$ cat src/rtl/axi_stream_mux_arbiter_pkg.sv
// Shared types and helpers for the packet-aware AXI-stream mux arbiter.
package axi_stream_mux_arbiter_pkg;

    typedef enum logic [1:0] {IDLE, GRANT, SWITCH} arb_state_t;

    localparam int unsigned TIMEOUT_CYCLES_DEFAULT = 1024;

    // Stall counter width for a given limit; it counts 0 .. cycles-1.
    function automatic int unsigned timeout_cnt_width(input int unsigned cycles);
        return (cycles < 2) ? 1 : $clog2(cycles);
    endfunction

endpackage

$ cat src/rtl/axi_stream_mux_arbiter_if.sv
// Arbiter <-> mux control bundle: per-input handshake observation plus the mux select.
interface axi_stream_mux_arbiter_if #(
    parameter int unsigned N_INPUTS   = 7,
    parameter int unsigned ADDR_WIDTH = 3
);
    logic [N_INPUTS-1:0]   in_valid;
    logic [N_INPUTS-1:0]   in_ready;
    logic [N_INPUTS-1:0]   in_tlast;
    logic [N_INPUTS-1:0]   enable_mask;
    logic [ADDR_WIDTH-1:0] address;
    logic                  grant_active;
    logic                  timeout_error;

    modport master (
        input  in_valid, in_ready, in_tlast, enable_mask,
        output address, grant_active, timeout_error
    );

    modport slave (
        output in_valid, in_ready, in_tlast, enable_mask,
        input  address, grant_active, timeout_error
    );
endinterface

$ cat src/rtl/axi_stream_mux_arbiter_rr_priority_picker.sv
// Combinational round-robin picker: first set bit of req after last_grant, wrapping,
// with last_grant itself checked last.
module rr_priority_picker #(
    parameter int unsigned N_INPUTS   = 7,
    parameter int unsigned ADDR_WIDTH = 3
) (
    input  logic [N_INPUTS-1:0]   req,
    input  logic [ADDR_WIDTH-1:0] last_grant,
    output logic [ADDR_WIDTH-1:0] winner,
    output logic                  found
);

    always_comb begin
        int unsigned pos;
        pos    = 0;
        winner = '0;
        found  = 1'b0;
        for (int unsigned off = 1; off <= N_INPUTS; off++) begin
            pos = 32'(last_grant) + off;
            if (pos >= N_INPUTS) begin
                pos = pos - N_INPUTS;
            end
            if (!found && ((req >> pos) & N_INPUTS'(1)) != '0) begin
                winner = ADDR_WIDTH'(pos);
                found  = 1'b1;
            end
        end
    end

endmodule

$ cat src/rtl/axi_stream_mux_arbiter.sv
// Packet-aware round-robin arbiter driving the select of a registered AXI-stream mux.
// Optional stall watchdog: define AXI_STREAM_MUX_ARBITER_TIMEOUT_EN.
module axi_stream_mux_arbiter
    import axi_stream_mux_arbiter_pkg::*;
#(
    parameter int unsigned N_INPUTS       = 7,
    parameter int unsigned ADDR_WIDTH     = 3,
    parameter int unsigned TIMEOUT_CYCLES = TIMEOUT_CYCLES_DEFAULT
) (
    input  logic                      clock,
    input  logic                      reset,
    axi_stream_mux_arbiter_if.master  bus
);

    if (N_INPUTS < 2 || N_INPUTS > 8) begin : g_bad_n_inputs
        $error("N_INPUTS must be in 2..8");
    end
    if ((1 << ADDR_WIDTH) < N_INPUTS) begin : g_bad_addr_width
        $error("ADDR_WIDTH too narrow for N_INPUTS");
    end
    if (TIMEOUT_CYCLES < 2) begin : g_bad_timeout
        $error("TIMEOUT_CYCLES must be at least 2");
    end

    arb_state_t            state_q, state_d;
    logic [ADDR_WIDTH-1:0] address_q, address_d;
    logic [ADDR_WIDTH-1:0] last_grant_q, last_grant_d;
    logic [ADDR_WIDTH-1:0] winner;
    logic                  grant_q, grant_d;
    logic                  found;
    logic [N_INPUTS-1:0]   req;
    logic [N_INPUTS-1:0]   sel;
    logic                  sel_hs;
    logic                  eop;
    logic                  timeout_hit;
    logic                  release_grant;

    assign req = bus.in_valid & bus.enable_mask;

    // One-hot of the granted input; shifting avoids out-of-range selects when N_INPUTS < 2**ADDR_WIDTH.
    assign sel    = N_INPUTS'(1) << address_q;
    assign sel_hs = |(bus.in_valid & bus.in_ready & sel);
    assign eop    = |(bus.in_valid & bus.in_ready & bus.in_tlast & sel);

    assign release_grant = (state_q == GRANT) && (eop || timeout_hit);

    rr_priority_picker #(
        .N_INPUTS   (N_INPUTS),
        .ADDR_WIDTH (ADDR_WIDTH)
    ) u_picker (
        .req        (req),
        .last_grant (last_grant_q),
        .winner     (winner),
        .found      (found)
    );

    always_ff @(posedge clock) begin
        if (reset) begin
            state_q      <= IDLE;
            address_q    <= '0;
            grant_q      <= 1'b0;
            last_grant_q <= ADDR_WIDTH'(N_INPUTS - 1);
        end else begin
            state_q      <= state_d;
            address_q    <= address_d;
            grant_q      <= grant_d;
            last_grant_q <= last_grant_d;
        end
    end

    always_comb begin
        state_d = state_q;
        unique case (state_q)
            IDLE:    if (found) state_d = GRANT;
            GRANT:   if (release_grant) state_d = SWITCH;
            SWITCH:  state_d = found ? GRANT : IDLE;
            default: state_d = IDLE;
        endcase
    end

    // SWITCH arbitrates like IDLE; it only exists because address must hold for one drain cycle.
    always_comb begin
        address_d    = address_q;
        grant_d      = grant_q;
        last_grant_d = last_grant_q;
        unique case (state_q)
            IDLE, SWITCH: begin
                if (found) begin
                    address_d = winner;
                    grant_d   = 1'b1;
                end else begin
                    grant_d   = 1'b0;
                end
            end
            GRANT: begin
                if (release_grant) begin
                    last_grant_d = address_q;
                    grant_d      = 1'b0;
                end
            end
            default: grant_d = 1'b0;
        endcase
    end

`ifdef AXI_STREAM_MUX_ARBITER_TIMEOUT_EN
    localparam int unsigned CNT_W = timeout_cnt_width(TIMEOUT_CYCLES);

    logic [CNT_W-1:0] stall_cnt;
    logic             timeout_q;

    assign timeout_hit = (state_q == GRANT) && !sel_hs &&
                         (stall_cnt == CNT_W'(TIMEOUT_CYCLES - 1));

    always_ff @(posedge clock) begin
        if (reset) begin
            stall_cnt <= '0;
            timeout_q <= 1'b0;
        end else begin
            timeout_q <= timeout_hit;
            if (state_q != GRANT || sel_hs || timeout_hit) begin
                stall_cnt <= '0;
            end else begin
                stall_cnt <= stall_cnt + 1'b1;
            end
        end
    end

    assign bus.timeout_error = timeout_q;
`else
    assign timeout_hit       = 1'b0;
    assign bus.timeout_error = 1'b0;
`endif

    assign bus.address      = address_q;
    assign bus.grant_active = grant_q;

endmodule

$ cat src/flat_wrapper.sv
// flat-port wrapper written by rule: the top's interface ports become plain ports
module axi_stream_mux_arbiter_flat import axi_stream_mux_arbiter_pkg::*;
#(
    parameter int unsigned N_INPUTS       = 7,
    parameter int unsigned ADDR_WIDTH     = 3,
    parameter int unsigned TIMEOUT_CYCLES = TIMEOUT_CYCLES_DEFAULT
)
  (clock, reset, bus_in_valid, bus_in_ready, bus_in_tlast, bus_enable_mask, bus_address, bus_grant_active, bus_timeout_error);
  axi_stream_mux_arbiter_if #(.N_INPUTS(N_INPUTS), .ADDR_WIDTH(ADDR_WIDTH)) bus_i ();
  input  logic clock;
  input  logic reset;
  input wire logic [$bits(bus_i.in_valid)-1:0] bus_in_valid;
  input wire logic [$bits(bus_i.in_ready)-1:0] bus_in_ready;
  input wire logic [$bits(bus_i.in_tlast)-1:0] bus_in_tlast;
  input wire logic [$bits(bus_i.enable_mask)-1:0] bus_enable_mask;
  output wire logic [$bits(bus_i.address)-1:0] bus_address;
  output wire logic [$bits(bus_i.grant_active)-1:0] bus_grant_active;
  output wire logic [$bits(bus_i.timeout_error)-1:0] bus_timeout_error;
  assign bus_i.in_valid = bus_in_valid;
  assign bus_i.in_ready = bus_in_ready;
  assign bus_i.in_tlast = bus_in_tlast;
  assign bus_i.enable_mask = bus_enable_mask;
  assign bus_address = bus_i.address;
  assign bus_grant_active = bus_i.grant_active;
  assign bus_timeout_error = bus_i.timeout_error;
  axi_stream_mux_arbiter #(.N_INPUTS(N_INPUTS), .ADDR_WIDTH(ADDR_WIDTH), .TIMEOUT_CYCLES(TIMEOUT_CYCLES)) u_core (.clock(clock), .reset(reset), .bus(bus_i));
endmodule
$ cat config.mk
export PLATFORM = ihp-sg13g2
export DESIGN_NAME = axi_stream_mux_arbiter_flat
export DESIGN_NICKNAME = d
export VERILOG_FILES = /design/src/rtl/axi_stream_mux_arbiter_pkg.sv /design/src/rtl/axi_stream_mux_arbiter_if.sv /design/src/rtl/axi_stream_mux_arbiter_rr_priority_picker.sv /design/src/rtl/axi_stream_mux_arbiter.sv /design/src/flat_wrapper.sv
export SDC_FILE = /design/constraint.sdc
export NUM_CORES = 1
export LEC_CHECK = 0
export BUFFER_PORTS_ARGS = -buffer_cell sg13g2_buf_2
export CAP_MARGIN = 25
export CORE_MARGIN = 20
export CORE_UTILIZATION = 40
export CTS_CLUSTER_DIAMETER = 50
export CTS_CLUSTER_SIZE = 4
export DETAILED_ROUTE_END_ITERATION = 7
export HOLD_SLACK_MARGIN = 0.12
export SLEW_MARGIN = 10
export SYNTH_ARGS = -nofsm -noshare
export SYNTH_HDL_FRONTEND = slang
export SYNTH_SLANG_ARGS = --single-unit
$ cat constraint.sdc
create_clock -name clock -period 2.2 [get_ports clock]
set_input_delay 0.33 -clock clock [delete_from_list [all_inputs] [get_ports clock]]
set_output_delay 0.33 -clock clock [all_outputs]
set_load 0.005 [all_outputs]
; ---- Yosys cells after proc, flatten, opt, wreduce, memory -nomap -nowiden
; Cells that the tools add are included.
[totals]
n_memories = 0
ram_bits = 0
latch_bits = 0
in_bits = 30
wordCells = 88
romBits = 0
out_inout_bits = 5
ff_bits = 9
[classes]
mul = 0
div = 0
n_eq_ne = 4
bitwise = 4
order_cmp = 7
mux = 28
n_addsub = 14
reduce_logical = 19
n_shift = 8
[op_table]
columns = cell, count
row1 = 2-to-1 mux 32 bit, 7
row2 = right shift 7 x 32 -> 1 bit, 7
row3 = greater-or-equal comparator 32 x 3 -> 1 bit (second input constant), 1
row4 = subtractor 32 x 3 -> 32 bit (second input constant), 1
row5 = subtractor 4 x 3 -> 5 bit (second input constant), 6
row6 = bitwise AND 7 bit, 4
row7 = greater-or-equal comparator 4 x 3 -> 1 bit (second input constant), 6
row8 = 2-to-1 mux 3 bit, 7
row9 = adder 3 x 3 -> 4 bit (second input constant), 4
row10 = 2-to-1 mux 1 bit, 10
row11 = adder 3 x 2 -> 4 bit (second input constant), 2
row12 = logical AND 1 bit, 7
row13 = OR reduction 7 bit, 1
row14 = << shifter 1 x 3 -> 7 bit (first input constant), 1
row15 = logical NOT 1 bit, 6
row16 = one-hot mux 2 bit (3 select lines), 1
row17 = AND reduction 2 bit, 3
row18 = adder 3 x 1 -> 4 bit (second input constant), 1
row19 = 2-to-1 mux 2 bit, 2
row20 = != test 2 x 1 -> 1 bit (second input constant), 2
row21 = == test 2 x 1 -> 1 bit (second input constant), 1
row22 = == test 2 bit (second input constant), 1
row23 = logical NOT 2 bit, 1
row24 = one-hot mux 1 bit (2 select lines), 1
row25 = OR reduction 2 bit, 1

; ---- Depth between registers and ports, before layout
; Gate-level depths: netlist of the first run.
[depth]
depth_word = 25
ltp_mapped = 11
ltp_nobuf = 8

; ---- By module
; Synthesis of the first run repeated with hierarchy kept, for this count alone.
[unflattened]
cells_unflattened = 247
area_unflattened_um2 = 2891.7
[modules_own_cells]
columns = module, cells_each, n_inst, seq_area_each_um2, area_per_inst_um2
row1 = rr_priority_picker, 178, 1, 0.0, 1892.0
row2 = axi_stream_mux_arbiter, 69, 1, 440.9, 999.7

; ---- Worst setup path before layout of the first run
; Ideal clock, no wire load.
[synth_timing]
kind = input port to flip-flop
startpoint = input bus_enable_mask[3]
endpoint = register u_core.address_q[1], in the netlist u_core.bus.address[1]
setup_time_ps = 138
slack_ps = 628
cell_stages = 10
t_arrival_ps = 1434
path_buffers = 2
required_time_ps = 2062
cell_sequence = and2_1 buf_2 mux4_1 a22oi_1 nand2_1 nor4_1 a21o_2 buf_8 a21oi_1 a221oi_1
[synth_via]
elab_chain_len = 22
word_cells_on_any_way = 35
classes_between = 7 x shift / 14 x mux / 1 x bitwise / 13 x reduce/logical
[synth_lines]
columns = element, line_no
row1 = from (decl), flat_wrapper.sv:15  ; input wire logic [$bits(bus_i.enable_mask)-1:0] bus_enable_mask;
row2 = bitwise AND 7 bit *, axi_stream_mux_arbiter.sv:38  ; assign req = bus.in_valid & bus.enable_mask;
row3 = right shift 7 x 32 -> 1 bit, axi_stream_mux_arbiter_rr_priority_picker.sv:23  ; if (!found && ((req >> pos) & N_INPUTS'(1)) != '0) begin
row4 = 2-to-1 mux 1 bit, axi_stream_mux_arbiter_rr_priority_picker.sv:23
row5 = logical NOT 1 bit, axi_stream_mux_arbiter_rr_priority_picker.sv:23
row6 = logical AND 1 bit, axi_stream_mux_arbiter_rr_priority_picker.sv:23
row7 = 2-to-1 mux 1 bit, axi_stream_mux_arbiter_rr_priority_picker.sv:23
row8 = logical NOT 1 bit, axi_stream_mux_arbiter_rr_priority_picker.sv:23
row9 = logical AND 1 bit, axi_stream_mux_arbiter_rr_priority_picker.sv:23
row10 = [6 not listed], --
row11 = 2-to-1 mux 1 bit, axi_stream_mux_arbiter_rr_priority_picker.sv:23
row12 = logical NOT 1 bit, axi_stream_mux_arbiter_rr_priority_picker.sv:23
row13 = logical AND 1 bit, axi_stream_mux_arbiter_rr_priority_picker.sv:23
row14 = 2-to-1 mux 1 bit, axi_stream_mux_arbiter_rr_priority_picker.sv:23
row15 = logical NOT 1 bit, axi_stream_mux_arbiter_rr_priority_picker.sv:23
row16 = logical AND 1 bit, axi_stream_mux_arbiter_rr_priority_picker.sv:23
row17 = 2-to-1 mux 1 bit, axi_stream_mux_arbiter_rr_priority_picker.sv:23
row18 = AND reduction 2 bit (no source line), --
row19 = to (signal assigned), axi_stream_mux_arbiter.sv:65  ; address_q <= address_d;
row20 = to (decl), axi_stream_mux_arbiter.sv:26  ; logic [ADDR_WIDTH-1:0] address_q, address_d;
; Mark *: on every way between the ends. The rest lies on a longest branch, timed or not.
; A chain may end at the register's enable or synchronous reset.

; ---- Worst setup path in the final report of the first run
[layout_timing]
startpoint = register u_core.last_grant_q[0]
endpoint = register u_core.address_q[1], in the netlist u_core.bus.address[1]
[layout_via]
elab_chain_len = 24
word_cells_on_any_way = 62
classes_between = 14 x add/sub / 7 x order compare / 7 x shift / 21 x mux / 13 x reduce/logical
[layout_lines]
columns = element, line_no
row1 = from (decl), axi_stream_mux_arbiter.sv:27  ; logic [ADDR_WIDTH-1:0] last_grant_q, last_grant_d;
row2 = from (signal assigned), axi_stream_mux_arbiter.sv:62  ; last_grant_q <= ADDR_WIDTH'(N_INPUTS - 1);
row3 = from (signal assigned), axi_stream_mux_arbiter.sv:67  ; last_grant_q <= last_grant_d;
row4 = adder 3 x 1 -> 4 bit, axi_stream_mux_arbiter_rr_priority_picker.sv:19  ; pos = 32'(last_grant) + off;
row5 = subtractor 32 x 3 -> 32 bit or greater-or-equal comparator 32 x 3 -> 1 bit (tied branches), "axi_stream_mux_arbiter_rr_priority_picker.sv:21, axi_stream_mux_arbiter_rr_priority_picker.sv:20"
row6 = 2-to-1 mux 32 bit, axi_stream_mux_arbiter_rr_priority_picker.sv:20  ; if (pos >= N_INPUTS) begin
row7 = right shift 7 x 32 -> 1 bit, axi_stream_mux_arbiter_rr_priority_picker.sv:23
row8 = 2-to-1 mux 1 bit, axi_stream_mux_arbiter_rr_priority_picker.sv:23
row9 = logical NOT 1 bit, axi_stream_mux_arbiter_rr_priority_picker.sv:23
row10 = logical AND 1 bit, axi_stream_mux_arbiter_rr_priority_picker.sv:23
row11 = 2-to-1 mux 1 bit, axi_stream_mux_arbiter_rr_priority_picker.sv:23
row12 = [8 not listed], --
row13 = 2-to-1 mux 1 bit, axi_stream_mux_arbiter_rr_priority_picker.sv:23
row14 = logical NOT 1 bit, axi_stream_mux_arbiter_rr_priority_picker.sv:23
row15 = logical AND 1 bit, axi_stream_mux_arbiter_rr_priority_picker.sv:23
row16 = 2-to-1 mux 1 bit, axi_stream_mux_arbiter_rr_priority_picker.sv:23
row17 = logical NOT 1 bit, axi_stream_mux_arbiter_rr_priority_picker.sv:23
row18 = logical AND 1 bit, axi_stream_mux_arbiter_rr_priority_picker.sv:23
row19 = 2-to-1 mux 1 bit, axi_stream_mux_arbiter_rr_priority_picker.sv:23
row20 = AND reduction 2 bit (no source line), --
; Parallel ways exist; a longest one is shown, timed or not.

==> metrics.md, run 1 <==
| Metric | Value |
|---|---|
| Status | finished, final reports clean |
| Fmax | approximately 530 MHz |
| Synth top area share | 0.168 |
| Via density | 6.63 |
| Yosys cell types | 30 |
| Total Nets Final | 290 |
| CTS Buf Count | 3 |
| Initial antenna violation count | 0 |
| Worst Setup End Kind | flop |
| Die height | roughly 120 um |
| Commonest non-fill, non-tap cell in the layout | buf_2 |
| Wirelength, routed | 6.84 mm |
| Cell area after synthesis | between 2000 and 3000 um2 |
| Leakage | around 200 nW |
| GRT Util Overall | 0.0654 |
| # Post-CTS Setup Buffers | 0 |
| Setup WS post-layout | 0.304 ns |
| Largest net degree at the start of global routing | 9 |
| Insertion delay to the later sink of the worst-skew pair | 0.16 ns |
| WS Path Type | flop to flop |
| Slew margin rel. | 0.863 |
| Mux contribution to synthesized area | 0.164 |
| CTS Hold Bufs | 0 |
| Ranking of synthesized cells by area | dfrbpq_1, mux4_1, a21oi_1 |
| Max-fanout violation count | 0 |
| Core area | 6100 um2 |
| I/O Buffers | 33 |
| Initial core utilization | 0.431 |
| Detailed placer's ending HPWL | 5.68 mm |
| Post-layout util | 0.491 |
| Vias in the first global route | 1813 |
| DP Worst Slack | about 0.34 ns |
| Worst-path maximum fanout | 7 |
| Inserted Diodes | 0 |
| Accumulated negative setup slack | 0 ns |
| Yosys top cell by area | dfrbpq_1 |
| Least-Margin Pin Slew | 0.343 ns |
| Simple-Gate Fraction of Synth Area | 0.322 |
| Chip width | 121 um |
| FP Rows | 20 |
| Wire length per cell | 26.4 um |
| RePlAce Congestion | 0.521 |
| Root buffer cell | buf_4 |
| PwrDens | approximately 360 nW/um2 |
| Clock period minus worst slack | 1.90 ns |
| H-tree levels | 1 |
| Synth warn | 1 |
| Final setup fails | 0 |
| Post-CTS Resized | 0 |
| RSZ-0062 raised after global routing | false |
| Via Count | 1716 |
| Clock Path Buffers | 2 |
| Max VDD drop | roughly 3.8 mV |
| TritonCTS clock tree | done |
| Final Cycle Share | 0.862 |
| Design area | approximately 3000 um2 |
| # DRC | 0 |
| Largest family of logic cells by synthesized area | simple AND/OR/NAND/NOR gates |
| Post-Syn Instances | 208 |
| Register area share after synthesis | 0.168 |
| Number of max-cap violations | 0 |
| Mean post-synth cell area | 12.6 um2 |
| Hold Vio Cnt, Final | 0 |
| Xor and xnor area share after synthesis | 0 |
| Final Skew | around 0.0034 ns |
| Share of post-route cells with drive strength above 1 | 0.154 |
| N_taps | 0 |
| Global-route wire length before repair | 11.0 mm |
| CP required | 2.22 ns |
| Hold Path Class | input pin to flop |
| Ports | 35 |
| Antenna viol nets, final | 0 |
| Worst Path Arrival | 1.91 ns |
| Synth-to-Final Area Change | 13.9% |
| Most frequent cells in the layout | buf_2, nand2_1, a21oi_1, buf_1, o21ai_1 |
| WHS Path Cells | 2 |
| Max Slew Vio Count | 0 |
| DR pass1 iterations | 4 |
| Clk slew on worst S/H paths | about 0.04 ns |
| #FFs+latches synth | 9 |
| Clock sinks | 9 |
| Compound-gate portion of the synthesized area | 0.257 |
| Crit path launch type | flop |
| Grt ovf | 0 |
| R2R depth | 8 |
| Detailed Route Iter0 Violations | 137 |
| Post-DP Area | ~2900 um2 |
| Die area | 14700 um2 |
sequential cells by signal, summed over array words and instances, names as in the netlist:
signal                   flops
u_core.last_grant_q          3
u_core.state_q               2
u_core.bus.grant_active      1
u_core.bus.address           3
cell usage after synthesis:
library cell   n
nand4_1        6
nor3_2         1
nor3_1         7
dfrbpq_1       9
a21o_2         1
tiehi          1
nor2b_1        5
a21o_1         4
a22oi_1       10
and3_1         1
mux2_1         9
inv_1          5
mux4_1         7
nor2b_2        2
or2_1          1
buf_8          4
buf_4          2
a21oi_1       21
nand2_1       24
a221oi_1       9
nand3_1       13
buf_2          2
nor2_1        13
nand2b_1       3
nor4_1         5
tielo          1
o21ai_1       20
and2_1        14
buf_1          7
or4_1          1
metrics by stage:
step | hold WS (ns) | std cells | power [mW]
6_report | 0.280 | 259 | 1.09
5_1_grt | 0.276 | 259 | 1.16
4_1_cts | 0.277 | 259 | 1.08
3_5_place_dp | 0.301 | 255 | 0.987
3_3_place_gp | 0.297 | 255 | 0.989
2_1_floorplan | 0.290 | 216 | 0.848
path summary, 6_finish.rpt:
| check | startpoint | slack (ns) | to |
|---|---|---|---|
| max | u_core.last_grant_q[0] | 0.30 | u_core.bus.address[1] |
| min | reset | 0.28 | u_core.state_q[1] |
| max reg2reg | u_core.last_grant_q[0] | 0.30 | u_core.bus.address[1] |
| min reg2reg | u_core.bus.grant_active | 0.31 | u_core.bus.grant_active |
critical path, stage by stage (launching register included):
cell      delay (ns)
dfrbpq_1        0.25
buf_1           0.25
mux4_1          0.35
mux2_1          0.20
a221oi_1        0.23
a22oi_1         0.14
nand3_1         0.07
a21oi_1         0.08
a221oi_1        0.16
cell type report:
type	instances	area, um2
fillers	396	3100
multi-input cells	177	1950
repair buffers	54	452
flip-flops and latches	9	441
tie cells	10	72.6
clock buffers	3	43.5
inverters	5	27.2
clock inverters	1	5.44
per-layer routing:
metal   vias up  part of all wire  track usage  wire, um
Metal5        -            0.0060            0        41
Metal4        4             0.029            0       196
Metal3       56              0.44        0.106      3030
Metal2      773              0.52        0.162      3570
Metal1      883                 -            -         -
power breakdown:
part / internal, mW / switching [mW] / total [mW]
sequential: 0.286 / 0.0414 / 0.328
clock: 0.0513 / 0.0366 / 0.0881
combinational: 0.296 / 0.374 / 0.670
logic make-up (layout without fill, tap and decap cells):
family,after synthesis,after routing
AND/OR/NAND/NOR,96,96
AO/OA/AOI/OAI,65,65
buffers and inverters,20,63
multiplexers,16,16
flip-flops,9,9
other,2,10
Power figures use the tool's default switching activity.
==> run 2, diff against run 1 <==
--- a/config.mk
+++ b/config.mk
@@ -5,6 +5,7 @@
 export SDC_FILE = /design/constraint.sdc
 export NUM_CORES = 1
 export LEC_CHECK = 0
+export ABC_AREA = 1
 export BUFFER_PORTS_ARGS = -buffer_cell sg13g2_buf_2
 export CAP_MARGIN = 25
 export CORE_MARGIN = 20
==> run 2 against run 1 <==
  * Power grew 29%
  * Sequential share of layout area fell by 0.15 points
  * Flip-flop and latch count did not move
  * Critical path type unchanged
==> metrics.md, run 2 <==
| Metric | Value |
|---|---|
| Status | finished, final reports clean |
| Ranking of synthesized cells by area | nand2_1, dfrbpq_1, nand3_1 |
| Ports | 35 |
| Worst Path Arrival | between 2 and 2.5 ns |
| Register area share after synthesis | 0.161 |
| PwrDens | 460 nW/um2 |
| Critical path buffer and inverter count | 1 |
| Metal4 Routed Length | 378 um |
| GRT Util Overall | 0.0629 |
| Largest net degree at the start of global routing | 9 |
| Cell area after synthesis | 2740 um2 |
| Detailed placer's ending HPWL | slightly below 6 mm |
| Least-Margin Pin Slew | 0.307 ns |
| CTS Buf Count | 3 |
| WS Path Type | flop to flop |
| RSZ-0062 raised after global routing | false |
| Detailed Route Iter0 Violations | 195 |
| Xor and xnor area share after synthesis | 0 |
| Fmax | 513 MHz |
| Worst Setup End Kind | flop |
| Synth-to-Final Area Change | 10.9% |
| RePlAce Congestion | 0.594 |
| FP Rows | 21 |
| Clk slew on worst S/H paths | 0.04 ns |
| Via density | 6.03 |
| Crit path cell chain | buf_1 -> nand3_1 -> nand2_2 -> nand2_1 -> nand3_1 -> nand2_2 -> nand2_2 -> nand2_2 -> nor2_2 -> nand4_1 -> nor2_1 -> o21ai_1 -> nand2_2 -> nand2_1 -> nand2_1 -> nor2_2 |
| Critical Path Max Stage Delay | 0.32 ns |
| Mux contribution to synthesized area | 0 |
| Most frequent cells in the layout | nand2_1, nand3_1, buf_2 |
| Number of max-cap violations | 0 |
| Leakage | 228 nW |
| Inserted Diodes | 0 |
| Commonest non-fill, non-tap cell in the layout | nand2_1 |
| CP required | 2.26 ns |
| Max Slew Vio Count | 0 |
| Max-fanout violation count | 0 |
| Final Cycle Share | 0.885 |
| Die height | 123 um |
| Die area | 15100 um2 |
| Final Skew | 0.00105 ns |
| Root buffer cell | buf_4 |
| Synth top area share | 0.167 |
| Setup WS post-layout | 0.252 ns |
| CP most frequent cell | nand2_2 |
| H-tree levels | 1 |
| Global-route wire length before repair | 11.0 mm |
| Wirelength, routed | 6.84 mm |
| Antenna viol nets, final | 0 |
| Slew margin rel. | 0.878 |
| Share of post-route cells with drive strength above 1 | 0.221 |
| Largest family of logic cells by synthesized area | simple AND/OR/NAND/NOR gates |
| Post-Syn Instances | 269 |
| CTS Hold Bufs | 0 |
| Insertion delay to the later sink of the worst-skew pair | between 0.15 and 0.2 ns |
| Highest routed layer | Metal5 |
| Worst-path maximum fanout | 8 |
| Wire length per cell | 21.9 um |
| Accumulated negative setup slack | 0 ns |
| Compound-gate portion of the synthesized area | 0.104 |
| I/O Buffers | 33 |
| Clock period minus worst slack | 1.95 ns |
| Chip width | 123 um |
| DP Worst Slack | 0.174 ns |
| Top cell family by delay on the critical path | simple AND/OR/NAND/NOR gates |
| Top_reg_cell synth | dfrbpq_1 |
| Metal2 Wirelength | 3.08 mm |
| Metal3 WL | between 3 and 4 mm |
| Final setup fails | 0 |
| Crit path launch type | flop |
| Initial core utilization | 0.418 |
| Yosys top cell by area | nand2_1 |
| Initial antenna violation count | 0 |
| Hold Vio Cnt, Final | 0 |
| Mean post-synth cell area | around 10 um2 |
| Synth cell count leaders | nand2_1, nand3_1, inv_1, nor2_1, nand2_2 |
| Synth warn | 1 |
| # DRC | 0 |
| Grt ovf | 0 |
| Hold Path Class | flop to flop |
| Simple-Gate Fraction of Synth Area | 0.601 |
| Most common cell in the netlist | nand2_1 |
| Yosys cell types | 27 |
| Core area | 6550 um2 |
| #FFs+latches synth | 9 |
| Via Count | 1882 |
| Clock Path Buffers | 2 |
| Total Nets Final | 343 |
| TritonCTS clock tree | done |
| Vias in the first global route | 1851 |
| N_taps | 0 |
| Clock sinks | 9 |
| Max VDD drop | 3.18 mV |
| DR pass1 iterations | 5 |
| Slowest cell on the critical path | nand3_1 |
## run 2: cell types whose count changed in the layout (fill, tap and decap cells not counted), moves of 15 or more
cell     previous run  this run
nand2_2             0        15
inv_1               6        30
buf_1              21         3
nand3_1            13        39
nand2_1            24        63
nor2_1             13        29
## run 2: worst min-delay path: cells and delay by family (launching register included)
family          cells  cell delay (ns)
flops               1             0.18
compound gates      1             0.06
simple gates        1             0.04
## run 2: timing repair
item | CTS | global route
resized for setup | 0 | 1
setup buffers | 0 | 0
endpoints found under the setup margin | 0 | 3
hold endpoints to repair | 0 | 0
## run 2: final timing paths
check | startpoint | end | slack, ns | cells after the start
setup / recovery | u_core.last_grant_q[2] | u_core.bus.address[0] | 0.25 | 16
hold / removal | u_core.bus.grant_active | u_core.bus.grant_active | 0.31 | 2
setup reg to reg | u_core.last_grant_q[2] | u_core.bus.address[0] | 0.25 | 16
hold reg to reg | u_core.bus.grant_active | u_core.bus.grant_active | 0.31 | 2
## run 2: where the power goes
part | total, mW | internal, mW | switching (mW)
Clock | 0.0923 | 0.0514 | 0.0407
Sequential | 0.324 | 0.283 | 0.0410
Combinational | 0.982 | 0.339 | 0.643
Total | 1.40 | 0.673 | 0.725
## run 2: kinds of logic after synthesis
family	count (synthesis)
AO/OA/AOI/OAI	30
other	2
AND/OR/NAND/NOR	190
flip-flops	9
buffers and inverters	38
## run 2: cell type report
type                       instances  area [um2]
tie                               10        72.6
multi-input combinational        220        1930
inverter                          33         221
clock buffer                       3        43.5
clock inverter                     1        5.44
sequential                         9         443
timing repair buffer              36         321
fill                             431        3510
## run 2: metrics by stage
stage	cell area, um2	power, mW	hold WS, ns	instances	util
floorplan	2800	1.10	0.283	277	-
global placement	2990	1.30	0.306	308	0.456
detailed placement	2990	1.30	0.301	308	0.456
CTS	3040	1.39	0.313	312	0.463
global route	3040	1.54	0.318	312	0.464
finish	3040	1.40	0.309	312	0.464
## run 2: per-layer routing
metal,global-route usage,vias to the layer above
Metal5,0,-
Metal4,0,4
Metal3,0.107,80
Metal2,0.150,832
Metal1,-,966
==> run 3, diff against run 2 <==
--- a/config.mk
+++ b/config.mk
@@ -8,12 +8,15 @@
 export ABC_AREA = 1
 export BUFFER_PORTS_ARGS = -buffer_cell sg13g2_buf_2
 export CAP_MARGIN = 25
+export CELL_PAD_IN_SITES_DETAIL_PLACEMENT = 1
+export CELL_PAD_IN_SITES_GLOBAL_PLACEMENT = 2
 export CORE_MARGIN = 20
-export CORE_UTILIZATION = 40
+export CORE_UTILIZATION = 34
 export CTS_CLUSTER_DIAMETER = 50
 export CTS_CLUSTER_SIZE = 4
 export DETAILED_ROUTE_END_ITERATION = 7
 export HOLD_SLACK_MARGIN = 0.12
+export PLACE_DENSITY_LB_ADDON = 0.1
 export SLEW_MARGIN = 10
 export SYNTH_ARGS = -nofsm -noshare
 export SYNTH_HDL_FRONTEND = slang
==> run 3 against run 2 <==
  * Clock power down 2.8%
  * Routed wire length up 15%
  * Final area up 0.72%
  * Hold slack better by 0.0068 ns
  * Critical endpoint is now u_core.bus.address[1]
  * Largest power group unchanged
==> metrics.md, run 3 (same netlist as run 2, synthesis figures left out) <==
| Metric | Value |
|---|---|
| Design area | 3060 um2 |
| Wirelength, routed | 7.84 mm |
| Finished Layout Cells | between 300 and 400 |
| DR pass1 iterations | 4 |
| Layout filler cell count | between 600 and 700 |
| Insertion delay to the later sink of the worst-skew pair | 0.17 ns |
| Critical path buffer and inverter count | 2 |
| PwrDens | 469 nW/um2 |
| Post-DP Area | 3010 um2 |
| Root buffer cell | buf_4 |
| CP required | 2.25 ns |
| Share of post-route cells with drive strength above 1 | 0.219 |
| Die area | 16800 um2 |
| Chip width | ~130 um |
| Total Nets Final | 346 |
| Fmax | 519 MHz |
| Final Cycle Share | 0.876 |
| Via Count | 1793 |
| Vias in the first global route | between 1500 and 2000 |
| Clock sinks | 9 |
| Hold Vio Cnt, Final | 0 |
| Clk slew on worst S/H paths | 0.04 ns |
| Hold Crit Start | u_core.bus.grant_active |
| Worst-path maximum fanout | 7 |
| Final hold slack | 0.316 ns |
| I/O Buffers | 33 |
| Critical path origin | u_core.last_grant_q[1] |
| Max Slew Vio Count | 0 |
| CTS Buf Count | 3 |
| Initial core utilization | 0.353 |
| Antenna viol nets, final | 0 |
| Ports | 35 |
| Clock period minus worst slack | 1.93 ns |
| RePlAce Congestion | 0.592 |
| Least-Margin Pin Slew | approximately 0.25 ns |
| Largest net degree at the start of global routing | 9 |
| Crit path launch type | flop |
| H-tree levels | 1 |
| Setup WS post-layout | 0.274 ns |
| Core area | ~7800 um2 |
| N_taps | 0 |
| Critical Path Max Stage Delay | ~0.26 ns |
| RSZ-0062 raised after global routing | false |
| Slew margin rel. | 0.902 |
| Inserted Diodes | 0 |
| Detailed Route Iter0 Violations | 63 |
| GRT Util Overall | 0.0618 |
| Accumulated negative setup slack | 0 ns |
| Status | finished, final reports clean |
| Placed insts | 311 |
| FP Rows | 23 |
| R2R Path Start | u_core.last_grant_q[1] |
| DP Worst Slack | 0.218 ns |
| Slowest cell on the critical path | dfrbpq_1 |
| Commonest non-fill, non-tap cell in the layout | nand2_1 |
| Grt ovf | 0 |
| WS Path Type | flop to flop |
| Post-layout util | 0.394 |
| Hold Path Class | flop to flop |
| Initial antenna violation count | 0 |
| Number of max-cap violations | 0 |
| Synth-to-Final Area Change | 11.7% |
| Design Power | 1.44 mW |
| Crit path cell chain | buf_1 -> nand2_2 -> inv_1 -> nor2_2 -> nand2_1 -> nand3_1 -> nand2_1 -> nand2_1 -> nand2_1 -> nor2_2 -> nand4_1 -> nor2_1 -> o21ai_1 -> nand2_2 -> nand2_1 -> nand2_1 -> nor2_2 |
| Area of the multi-input gates | 1930 um2 |
| Final Skew | roughly 0.004 ns |
| Final setup fails | 0 |
| Clock Path Buffers | 2 |
| Die height | 130 um |
| Via density | 5.69 |
| Wire length per cell | 24.9 um |
| Worst Path Arrival | 1.98 ns |
| CP most frequent cell | nand2_1 |
| Top cell family by delay on the critical path | simple AND/OR/NAND/NOR gates |
| Global-route wire length before repair | approximately 12 mm |
| TritonCTS clock tree | done |
| # Post-CTS Setup Buffers | 0 |
| Max-fanout violation count | 0 |
| Leakage | 268 nW |
| Worst Setup End Kind | flop |
| Max VDD drop | just under 4 mV |
| R2r setup slk | 0.27 ns |
| Most frequent cells in the layout | nand2_1, nand3_1, buf_2 |
| Sequential cell area | 443 um2 |
| Detailed placer's ending HPWL | 6.76 mm |
| # DRC | 0 |
## run 3: changes by cell type in the layout (fill, tap and decap cells not counted)
cell / change
buf_1: +3
## run 3: final timing paths
check                                          endpoint  depth (start not counted)
worst max-delay path              u_core.bus.address[1]                         17
worst min-delay path            u_core.bus.grant_active                          2
worst max register to register    u_core.bus.address[1]                         17
worst min register to register  u_core.bus.grant_active                          2
## run 3: layer usage
metal,GRT usage,vias to the layer above,routed length [um]
Metal5,0,-,0
Metal4,0,0,66
Metal3,0.117,14,4090
Metal2,0.131,810,3680
Metal1,-,969,-
## run 3: where the power goes
group,total (mW),switching (mW),internal [mW]
registers,0.327,0.0443,0.283
clock network,0.0897,0.0381,0.0513
logic,1.02,0.677,0.342
## run 3: layout make-up
class                   instances  area share
repair buffers                 39       0.112
inverters                      33      0.0723
flip-flops and latches          9       0.145
clock inverters                 1     0.00178
tie cells                      10      0.0237
clock buffers                   3      0.0142
multi-input cells             220       0.631
## run 3: worst reg2reg max path: cells and delay by family (launching register included)
family	cells	stage delay, ns
AOI/OAI and AO/OA	1	0.07
DFF	1	0.26
and+or+nand+nor	14	1.29
buffers and inverters	2	0.20
## run 3: timing repair
item | 4_1_cts | 5_1_grt
hold buffers | 0 | 0
setup endpoints to repair | 0 | 3
gates resized for setup | 0 | 1
